<file path="src/rtl/seq_detect_pkg.sv">
`default_nettype none
// ============================================================================
// Module  : seq_detect_pkg
// Purpose : Shared constants for the programmable serial pattern detector
//           and its helper counters.
// Contents: match-mode encodings, default parameter values, reset pattern.
// Revision: 1.0 - initial release
// ============================================================================
package seq_detect_pkg;

  // Values of the mode_overlap input
  localparam logic MODE_NONOVL = 1'b0;
  localparam logic MODE_OVL    = 1'b1;

  // Default geometry; PAT_LEN is legal in 2..MAX_PAT_LEN
  localparam int DEF_PAT_LEN = 4;
  localparam int DEF_CNT_W   = 8;
  localparam int MAX_PAT_LEN = 16;

  // Pattern held after reset. All zeros makes a 4-bit instance behave as the
  // legacy four-zero detector when overlap mode is selected.
  localparam logic [MAX_PAT_LEN-1:0] RST_PATTERN = '0;

endpackage
`default_nettype wire

</file>
<file path="src/rtl/sat_counter.sv">
`default_nettype none
// ============================================================================
// Module  : sat_counter
// Purpose : Up-counter that saturates at 2^W-1 instead of wrapping.
//           Synchronous clear takes priority over increment.
// Ports   : clock - rising-edge clock
//           reset - asynchronous active-high reset (count -> 0)
//           clr   - synchronous clear
//           inc   - increment request
//           q     - current count
// Revision: 1.0 - initial release
// ============================================================================
module sat_counter #(
  parameter int W = 8
) (
  input  logic         clock,
  input  logic         reset,
  input  logic         clr,
  input  logic         inc,
  output logic [W-1:0] q
);

  localparam logic [W-1:0] C_MAX = '1;

  logic [W-1:0] count_q;

  always_ff @(posedge clock or posedge reset) begin
    if (reset) begin
      count_q <= '0;
    end else if (clr) begin
      count_q <= '0;
    end else if (inc && (count_q != C_MAX)) begin
      count_q <= count_q + 1'b1;
    end
  end

  assign q = count_q;

endmodule
`default_nettype wire

</file>
<file path="src/rtl/seq_detect_prog.sv">
`default_nettype none
// ============================================================================
// Module  : seq_detect_prog
// Purpose : Programmable Moore serial pattern detector. The last PAT_LEN
//           qualified bits are compared with a loadable pattern; matches may
//           overlap or not, and a saturating counter tallies them.
// Ports   : clock        - rising-edge clock
//           reset        - asynchronous active-high reset
//           seq_valid    - qualifies seq_in
//           seq_in       - serial data bit
//           pattern      - pattern to load, MSB is the oldest bit expected
//           pattern_load - synchronous pattern load strobe
//           mode_overlap - 1 = overlapping matches, 0 = non-overlapping
//           count_clr    - synchronous clear of match_count
//           seq_out      - registered match flag (level, held while idle)
//           match_count  - saturating number of matches
// Revision: 1.0 - initial release
// ============================================================================
module seq_detect_prog
  import seq_detect_pkg::*;
#(
  parameter int PAT_LEN = DEF_PAT_LEN,  // 2..16
  parameter int CNT_W   = DEF_CNT_W
) (
  input  logic               clock,
  input  logic               reset,
  input  logic               seq_valid,
  input  logic               seq_in,
  input  logic [PAT_LEN-1:0] pattern,
  input  logic               pattern_load,
  input  logic               mode_overlap,
  input  logic               count_clr,
  output logic               seq_out,
  output logic [CNT_W-1:0]   match_count
);

  // fill counts 0..PAT_LEN inclusive
  localparam int                 FW        = $clog2(PAT_LEN + 1);
  localparam logic [FW-1:0]      FILL_FULL = FW'(PAT_LEN);
  localparam logic [PAT_LEN-1:0] PAT_RST   = RST_PATTERN[PAT_LEN-1:0];

  logic [PAT_LEN-1:0] pat_q;
  logic [PAT_LEN-1:0] hist_q, hist_d;
  logic [FW-1:0]      fill_q, fill_d;
  logic               seq_out_q;

  logic               qual;
  logic [FW-1:0]      fill_inc;
  logic               match;

  // A load strobe wins over a same-cycle data bit, which is dropped.
  assign qual = seq_valid && !pattern_load;

  always_comb begin
    hist_d   = {hist_q[PAT_LEN-2:0], seq_in};
    fill_inc = (fill_q == FILL_FULL) ? FILL_FULL : fill_q + 1'b1;
    // Only a full window may match; no partial matches after a restart.
    match    = qual && (fill_inc == FILL_FULL) && (hist_d == pat_q);
    // Non-overlap mode restarts the window so PAT_LEN fresh bits are needed.
    fill_d   = (match && (mode_overlap == MODE_NONOVL)) ? '0 : fill_inc;
  end

  always_ff @(posedge clock or posedge reset) begin
    if (reset) begin
      pat_q     <= PAT_RST;
      hist_q    <= '0;
      fill_q    <= '0;
      seq_out_q <= 1'b0;
    end else if (pattern_load) begin
      // History is kept, but fill restarts so old bits can never match.
      pat_q     <= pattern;
      fill_q    <= '0;
      seq_out_q <= 1'b0;
    end else if (qual) begin
      hist_q    <= hist_d;
      fill_q    <= fill_d;
      seq_out_q <= match;
    end
  end

  assign seq_out = seq_out_q;

  sat_counter #(
    .W (CNT_W)
  ) u_match_cnt (
    .clock (clock),
    .reset (reset),
    .clr   (count_clr),
    .inc   (match),
    .q     (match_count)
  );

endmodule
`default_nettype wire

</file>
<file path="config.mk">
export PLATFORM = ihp-sg13g2
export DESIGN_NAME = seq_detect_prog
export DESIGN_NICKNAME = d
export VERILOG_FILES = /design/src/rtl/seq_detect_pkg.sv /design/src/rtl/sat_counter.sv /design/src/rtl/seq_detect_prog.sv
export SDC_FILE = /design/constraint.sdc
export NUM_CORES = 1
export LEC_CHECK = 0
export ABC_AREA = 1
export BUFFER_PORTS_ARGS = -buffer_cell sg13g2_buf_2
export CAP_MARGIN = 20
export CORE_UTILIZATION = 40
export CTS_CLUSTER_DIAMETER = 60
export DETAILED_ROUTE_END_ITERATION = 10
export HOLD_SLACK_MARGIN = 0.03
export MAX_ROUTING_LAYER = Metal4
export PLACE_DENSITY = 0.57
export SLEW_MARGIN = 10
export SYNTH_ARGS = -nofsm -noshare
export SYNTH_HDL_FRONTEND = slang
export SYNTH_SLANG_ARGS = --single-unit
</file>
<file path="constraint.sdc">
create_clock -name clock -period 2.1 [get_ports clock]
set_input_delay 0.42 -clock clock [delete_from_list [all_inputs] [get_ports clock]]
set_output_delay 0.42 -clock clock [all_outputs]
set_load 0.02 [all_outputs]
</file>
# [After elaboration in Yosys (flattened, before gate mapping)]
# Index checks and enable logic that the tools add are counted.
[op_classes] shifts=0 add_sub_neg=2 mux=8 bitwise_logic=2 eq_ne=4 reduce_logical=9 magnitude_cmp=0 n_div=0 mul=0
[op_table] operator="8-bit two-way mux" n=2
[op_table] operator="3-bit two-way mux" n=4
[op_table] operator="8-bit by 1-bit adder with 8-bit output (second input constant)" n=1
[op_table] operator="8-bit != test (second input constant)" n=1
[op_table] operator="3-bit == test (second input constant)" n=2
[op_table] operator="1-bit logical AND" n=5
[op_table] operator="4-bit == test" n=1
[op_table] operator="2-bit nonzero test" n=2
[op_table] operator="3-bit by 1-bit adder with 3-bit output (second input constant)" n=1
[op_table] operator="1-bit two-way mux" n=2
[op_table] operator="1-bit NOT" n=2
[op_table] operator="2-bit AND reduction" n=1
[op_table] operator="1-bit zero test" n=1
[totals] memories=0 out_inout_bits=9 ramBits=0 elab_cells=30 inputBits=11 ff_bits=19 latch_bits=0 rom_bits=0

# [Longest topological paths before layout]
# Gate-level depths: netlist of run 1.
[depth] word_depth=9 ltp_mapped=9

# [Cells and area by module]
# Synthesis of run 1 repeated with hierarchy kept, for this count alone.
[hier_totals] cells_unflattened=122 area_unflattened_um2=1819.8
[modules_own_cells] module="seq_detect_prog" n_inst=1 seq_area_each_um2=538.9 area_each_um2=1010.6 cells_each=64
[modules_own_cells] module="sat_counter" n_inst=1 seq_area_each_um2=391.9 area_each_um2=809.2 cells_each=58

# [Least setup slack after synthesis of run 1]
# Ideal clock, no wire load.
[synth_path] path_kind="input to register" start="input pattern_load" end="register u_match_cnt.count_q[5] (netlist: u_match_cnt.q[5])" setup_time_ps=118 path_buffers=1 t_arrival_ps=1190 path_stages=8 path_slack_ps=792 path_cell_list="buf_8 nor2_2 nand3_1 nor3_2 nand2_2 nand2_2 nand2_1 nand2_1"
[synth_between] elab_chain_len=6
[synth_lines] item="start: declaration" line_no="seq_detect_prog.sv:30" text="input logic pattern_load,"
[synth_lines] item="1-bit zero test" line_no="seq_detect_prog.sv:52" text="assign qual = seq_valid && !pattern_load;"
[synth_lines] item="1-bit logical AND" line_no="seq_detect_prog.sv:52"
[synth_lines] item="1-bit logical AND (2 in a row)" line_no="seq_detect_prog.sv:58" text="match = qual && (fill_inc == FILL_FULL) && (hist_d == pat_q);"
[synth_lines] item="1-bit logical AND" line_no="sat_counter.sv:32" text="end else if (inc && (count_q != C_MAX)) begin"
[synth_lines] item="2-bit nonzero test (no source line)"
[synth_lines] item="end signal: assignment" line_no="sat_counter.sv:33" text="count_q <= count_q + 1'b1;"
[synth_lines] item="end: declaration" line_no="sat_counter.sv:25" text="logic [W-1:0] count_q;"
# No other way between the ends.
# A chain may end at the register's enable or synchronous reset.

# [Worst setup path in the final report of run 1]
# Ends and elaborated chain as after synthesis.

==> metrics.yaml, run 1 <==
fmax_mhz: 752
ios: 20
tapCellCount: 0
grt_first_pass_wirelength_mm: 4.72
cp-startpoint: "pattern_load"
cts_resized: 0
grt_usage_pct: 5.87
dr.pass1.iters: 3
skew_ps: 5.13
hold_start: "u_match_cnt.q[7]"
setup_tns_ps: 0
start_util_pct: 41.9
clk_pin_slew_ps: 50
grt_pass1_vias: 822
total_power_w: 0.000695
cts_tree: "done"
fin_crit_ps: 1330
viasPerCell: 5.73
root_buffer: "buf_2"
holdBufCountCts: 0
wl_per_cell_um: 20.4
tightestPinTransition_ps: 221
diodes: 0
critPathTopFamily: "simple AND/OR/NAND/NOR gates"
crit_arrival_ps: 1400
fillers: 272
p_per_area_nw_per_um2: 347
drv_fanout: 0
max-slew-margin-rel_pct: 91.2
crit_path_end_kind: "flop"
synthCells: 109
clockBufferDepth: 2
cp.required_ps: 2170
finalHoldViolCount: 0
rows: 17
start_kind: "input port"
p_leak_nw: 146
die-area_um2: 10400
drv_slew: 0
rsz0062_at_grt: "false"
cp_num_buf_inv: 1
status: "finished, final reports clean"
wl_mm: 2.78
postCtsSetupBuffers: 0
netlist_area_um2: 1780
seq_area_um2: 931
crit_type: "input port to flop"
r2r-start: "u_match_cnt.q[0]"
drive_gt1_share_pct: 26.5
vdd_drop_max_v: 0.00642
max-cap-violations: 0
multi_input_area_um2: 762
cp_slowest_cell: "nor3_2"
h-tree-depth: 2
overflow: 0
drc: 0
antenna_found_initial: 0
ys_seq_elements: 19
clock_latency_ps: 190
numCtsBuffers: 5
ant_nets: 0
port_buffers: 19
setup_violations: 0
synth_warnings: 1
fp.dieW_um: 102
nNetsFinal: 148
crit_chain: "buf_2, nor2_2, nand3_1, nor3_2, nand2_2, nand2_2, nand2_1, nand2_1"
dp_hpwl_mm: 2.19
grt_max_degree: 9
syn_area_per_cell_um2: 16.4
finalCritPeriodShare_pct: 63.3
place_congestion: 0.634
drtIter0Drc: 34
clock_sinks: 19
critical-path-max-stage-delay_ps: 190
core_area_um2: 4260
yosysSeqAreaShare_pct: 52.2
synth.distinct_cells: 19
hold_path.class: "flop to flop"
synthesis.nets: 120
area_growth_pct: 12.4
floorplan.die.height_um: 102
worstPathMaxFanout: 8
vias: 779
[power by group]
| group | switching [W] | internal [W] | total [W] |
|---|---|---|---|
| logic | 0.0000251 | 0.0000287 | 0.0000539 |
| clock network | 0.0000737 | 0.0000487 | 0.000123 |
| registers | 0.00000984 | 0.000509 | 0.000519 |
[metrics by stage]
stage | hold slack, ps | util [%] | cells | instance area [µm²] | setup WS (ps)
2_1_floorplan | 287 | - | 109 | 1780 | 792
3_3_place_gp | 307 | 45.9 | 130 | 1950 | 631
3_5_place_dp | 298 | 45.9 | 130 | 1950 | 592
4_1_cts | 311 | 47.1 | 136 | 2000 | 775
5_1_grt | 343 | 47.1 | 136 | 2000 | 664
6_report | 309 | 47.1 | 136 | 2000 | 770
[cells in the final DEF (no fill, tap or decap), types with 2 or more instances in the layout]
cell type	netlist	routed
mux2_2	5	5
nand3_1	13	13
nor2_1	8	8
nand2_2	2	2
buf_2	0	24
dfrbpq_1	19	19
a21oi_1	5	5
nand2_1	19	19
nor3_1	6	6
xnor2_1	5	5
buf_1	0	3
nor3_2	2	2
o21ai_1	5	5
nand2b_1	5	5
inv_1	9	10
[state kept, by name, indices dropped and copies added, names as in the netlist]
signal	cells
u_match_cnt.q	8
hist_q	3
pat_q	4
fill_q	3
seq_out	1
[routing by layer]
metal / track usage [%] / routed length [µm] / vias up / share of wire [%]
Metal3: 6.65 / 1270 / 9 / 46
Metal5: - / 0 / - / 0
Metal2: 10.7 / 1450 / 343 / 52
Metal1: - / - / 427 / -
Metal4: 0 / 53 / 0 / 1.9
[layout make-up]
cell class                      count  area share [%]
Clock inverter                      1           0.271
Inverter                           11            3.35
Multi-Input combinational cell     78            38.0
Timing Repair Buffer               22            9.68
Clock buffer                        5            2.26
Sequential cell                    19            46.4
[final timing paths]
| kind | endpoint | slack (ps) | cells past startpoint |
|---|---|---|---|
| hold / removal | u_match_cnt.q[7] | 310 | 2 |
| max in group asynchronous | u_match_cnt.q[0] | 1280 | 3 |
| hold reg to reg | u_match_cnt.q[7] | 310 | 2 |
| setup reg to reg | u_match_cnt.q[5] | 810 | 7 |
| setup / recovery | u_match_cnt.q[5] | 770 | 8 |
| min in group asynchronous | pat_q[0] | 530 | 2 |
[kinds of logic (layout without fill, tap and decap cells)]
group	after synthesis	count (layout)	synth area share, %
xor+xnor	5	5	4.07
buf+inv	12	39	5.09
simple gates	58	58	28.0
flops	19	19	52.2
mux	5	5	5.60
compound gates	10	10	5.09
[worst min-delay path, delay by kind of cell, from the launching register on]
kind | cells | cell delay [ps]
flops | 1 | 200
simple gates | 1 | 30
compound gates | 1 | 50
[cell usage after synthesis, drive strengths merged]
cell     n  area [µm²]
nand2   21         160
mux2     5        99.8
nand2b   5        45.4
nand3   13         118
nor2b    1        9.07
dfrbpq  19         931
xnor2    5        72.6
inv     11        67.1
nor2     9        68.9
buf      1        23.6
a21oi    5        45.4
nand4    1        10.9
o21ai    5        45.4
nor3     8        87.1
No activity file was read; power rests on OpenSTA's default activity.
==> run 2: changes to the inputs <==
==> constraint.sdc (replaced) <==
create_clock -name clock -period 1.3 [get_ports clock]
set_input_delay 0.26 -clock clock [delete_from_list [all_inputs] [get_ports clock]]
set_output_delay 0.26 -clock clock [all_outputs]
set_load 0.02 [all_outputs]
==> run 2 against run 1 <==
Largest power group unchanged. Highest routed layer unchanged. Flip-flop and latch count unchanged. Sequential power up 61%. Critical path type is now flop to flop. Clock-buffer cell count unchanged.
==> metrics.yaml, run 2 (synthesis results as in run 1) <==
finalHoldViolCount: 0  # unchanged
fmax_mhz: 862
min_to: "u_match_cnt.q[7]"  # unchanged
tapCellCount: 0  # unchanged
port_buffers: 19  # unchanged
crit_type: "flop to flop"  # was input port to flop
max-slew-margin-rel_pct: 91.0  # was 91.2%
drtIter0Drc: 41  # was 34
ff2ff_setup_slack_ps: 140  # was 810 ps
globalRoutemetal3Util_pct: 7.26  # was 6.65%
vdd_drop_max_v: 0.00368  # was 0.00642 V
fin_ws_ps: 140  # was 770 ps
metal4_usage_pct: 0.141  # was 0%
total_power_w: 0.00114  # was 0.000695 W
crit_chain: "nand3_1, nor3_2, nand4_1, nand2_2, nand2_2, nand2_1, nand2_1"  # was buf_2, nor2_2, nand3_1, nor3_2, nand2_2, nand2_2, nand2_1, nand2_1
dr.pass1.iters: 4  # was 3
antenna_found_initial: 0  # unchanged
hold_start: "count_clr"  # was u_match_cnt.q[7]
status: "finished, final reports clean"  # unchanged
postCtsSetupBuffers: 0  # unchanged
rsz0062_at_grt: "false"  # unchanged
start_util_pct: 41.9  # unchanged
viasPerCell: 5.93  # was 5.73
wl_mm: 3.07  # was 2.78 mm
numCtsBuffers: 5  # unchanged
holdWs_ps: 248  # was 309 ps
busiest_layer: "Metal2"  # unchanged
grt_max_degree: 9  # unchanged
p_per_area_nw_per_um2: 552  # was 347 nW/µm²
drv_fanout: 0  # unchanged
clockBufferDepth: 2  # unchanged
diodes: 0  # unchanged
r2r-start: "u_match_cnt.q[2]"  # was u_match_cnt.q[0]
place_congestion: 0.616  # was 0.634
layout_common_cells: "buf_2, nand2_1, dfrbpq_1"  # unchanged
fillers: 264  # was 272
cts_tree: "done"  # unchanged
die-area_um2: 10400  # unchanged
start_kind: "flop"  # was input port
nNetsFinal: 155  # was 148
final_common_cell: "buf_2"  # unchanged
fin_crit_ps: 1160
crit_arrival_ps: 1240  # was 1400 ps
h-tree-depth: 2  # unchanged
holdBufCountCts: 0  # unchanged
place_ws_ps: 96.1  # was 592 ps
drv_slew: 0  # unchanged
fp.dieW_um: 102  # unchanged
max-cap-violations: 0  # unchanged
p_leak_nw: 144  # was 146 nW
clock_latency_ps: 200  # was 190 ps
clock_sinks: 19  # unchanged
dp_hpwl_mm: 2.35  # was 2.19 mm
cp.required_ps: 1380  # was 2170 ps
worstPathMaxFanout: 7  # was 8
ant_nets: 0  # unchanged
grt_pass1_vias: 847  # was 822
vias: 848  # was 779
clk_pin_slew_ps: 60  # was 50 ps
drive_gt1_share_pct: 25.2  # was 26.5%
setup_violations: 0  # unchanged
grt_usage_pct: 6.24  # was 5.87%
rr_endpoint: "u_match_cnt.q[5]"  # unchanged
rr_worst_depth: 7  # unchanged
ios: 20  # unchanged
grt_first_pass_wirelength_mm: 4.90  # was 4.72 mm
cts_resized: 0  # unchanged
skew_ps: 6.07  # was 5.13 ps
wl_per_cell_um: 21.5  # was 20.4 µm
floorplan.die.height_um: 102  # unchanged
setup_tns_ps: 0  # unchanged
cp_slowest_cell: "dfrbpq_1"  # was nor3_2
critical-path-max-stage-delay_ps: 220  # was 190 ps
final_area_um2: 2060  # was 2000 µm²
overflow: 0  # unchanged
hold_path.class: "input port to flop"  # was flop to flop
area_growth_pct: 15.3  # was 12.4%
hold_path_depth: 2  # unchanged
drc: 0  # unchanged
rows: 17  # unchanged
placed_cell_area_um2: 1990  # was 1950 µm²
largest_register_ffs: 8  # unchanged
core_area_um2: 4260  # unchanged
root_buffer: "buf_2"  # unchanged
crit_path_end_kind: "flop"  # unchanged
tightestPinTransition_ps: 226  # was 221 ps
finalCritPeriodShare_pct: 89.2
grtUsagemetal2_pct: 10.9  # was 10.7%
## run 2: worst max-delay path by stage
stage	from	end	cells after the start
6_report	u_match_cnt.q[2]	u_match_cnt.q[5]	7
5_1_grt	u_match_cnt.q[2]	u_match_cnt.q[3]	7
4_1_cts	u_match_cnt.q[2]	u_match_cnt.q[6]	7
3_5_place_dp	u_match_cnt.q[2]	u_match_cnt.q[6]	7
3_3_place_gp	u_match_cnt.q[2]	u_match_cnt.q[5]	7
2_1_floorplan	pattern_load	u_match_cnt.q[5]	8
## run 2: critical path, delay by kind of cell (launching register included)
| family | cells | cell delay (ps) |
|---|---|---|
| AND/OR/NAND/NOR | 7 | 820 |
| flip-flops | 1 | 220 |
## run 2: cell type report
class | instances | area (µm²) | area share [%]
multi-input cells | 78 | 762 | 37.1
clock buffers | 5 | 45.4 | 2.21
inverters | 11 | 67.1 | 3.27
clock inverters | 1 | 5.44 | 0.265
flip-flops and latches | 19 | 931 | 45.3
repair buffers | 29 | 245 | 11.9
## run 2: metrics by stage
step                util [%]  instances
finish                  48.3        143
global route            48.3        143
CTS                     48.0        141
detailed placement      46.8        135
global placement        46.8        135
floorplan                  -        109
## run 2: per-layer routing
metal   wire, µm  vias to the layer above
Metal1         -                      439
Metal2      1560                      377
Metal3      1420                       32
Metal4        94                        0
Metal5         0                        -
## run 2: power by group
| part | internal [W] | total, W | switching (W) |
|---|---|---|---|
| combinational | 0.0000473 | 0.0000903 | 0.0000430 |
| clock | 0.0000788 | 0.000208 | 0.000129 |
| sequential | 0.000821 | 0.000838 | 0.0000164 |
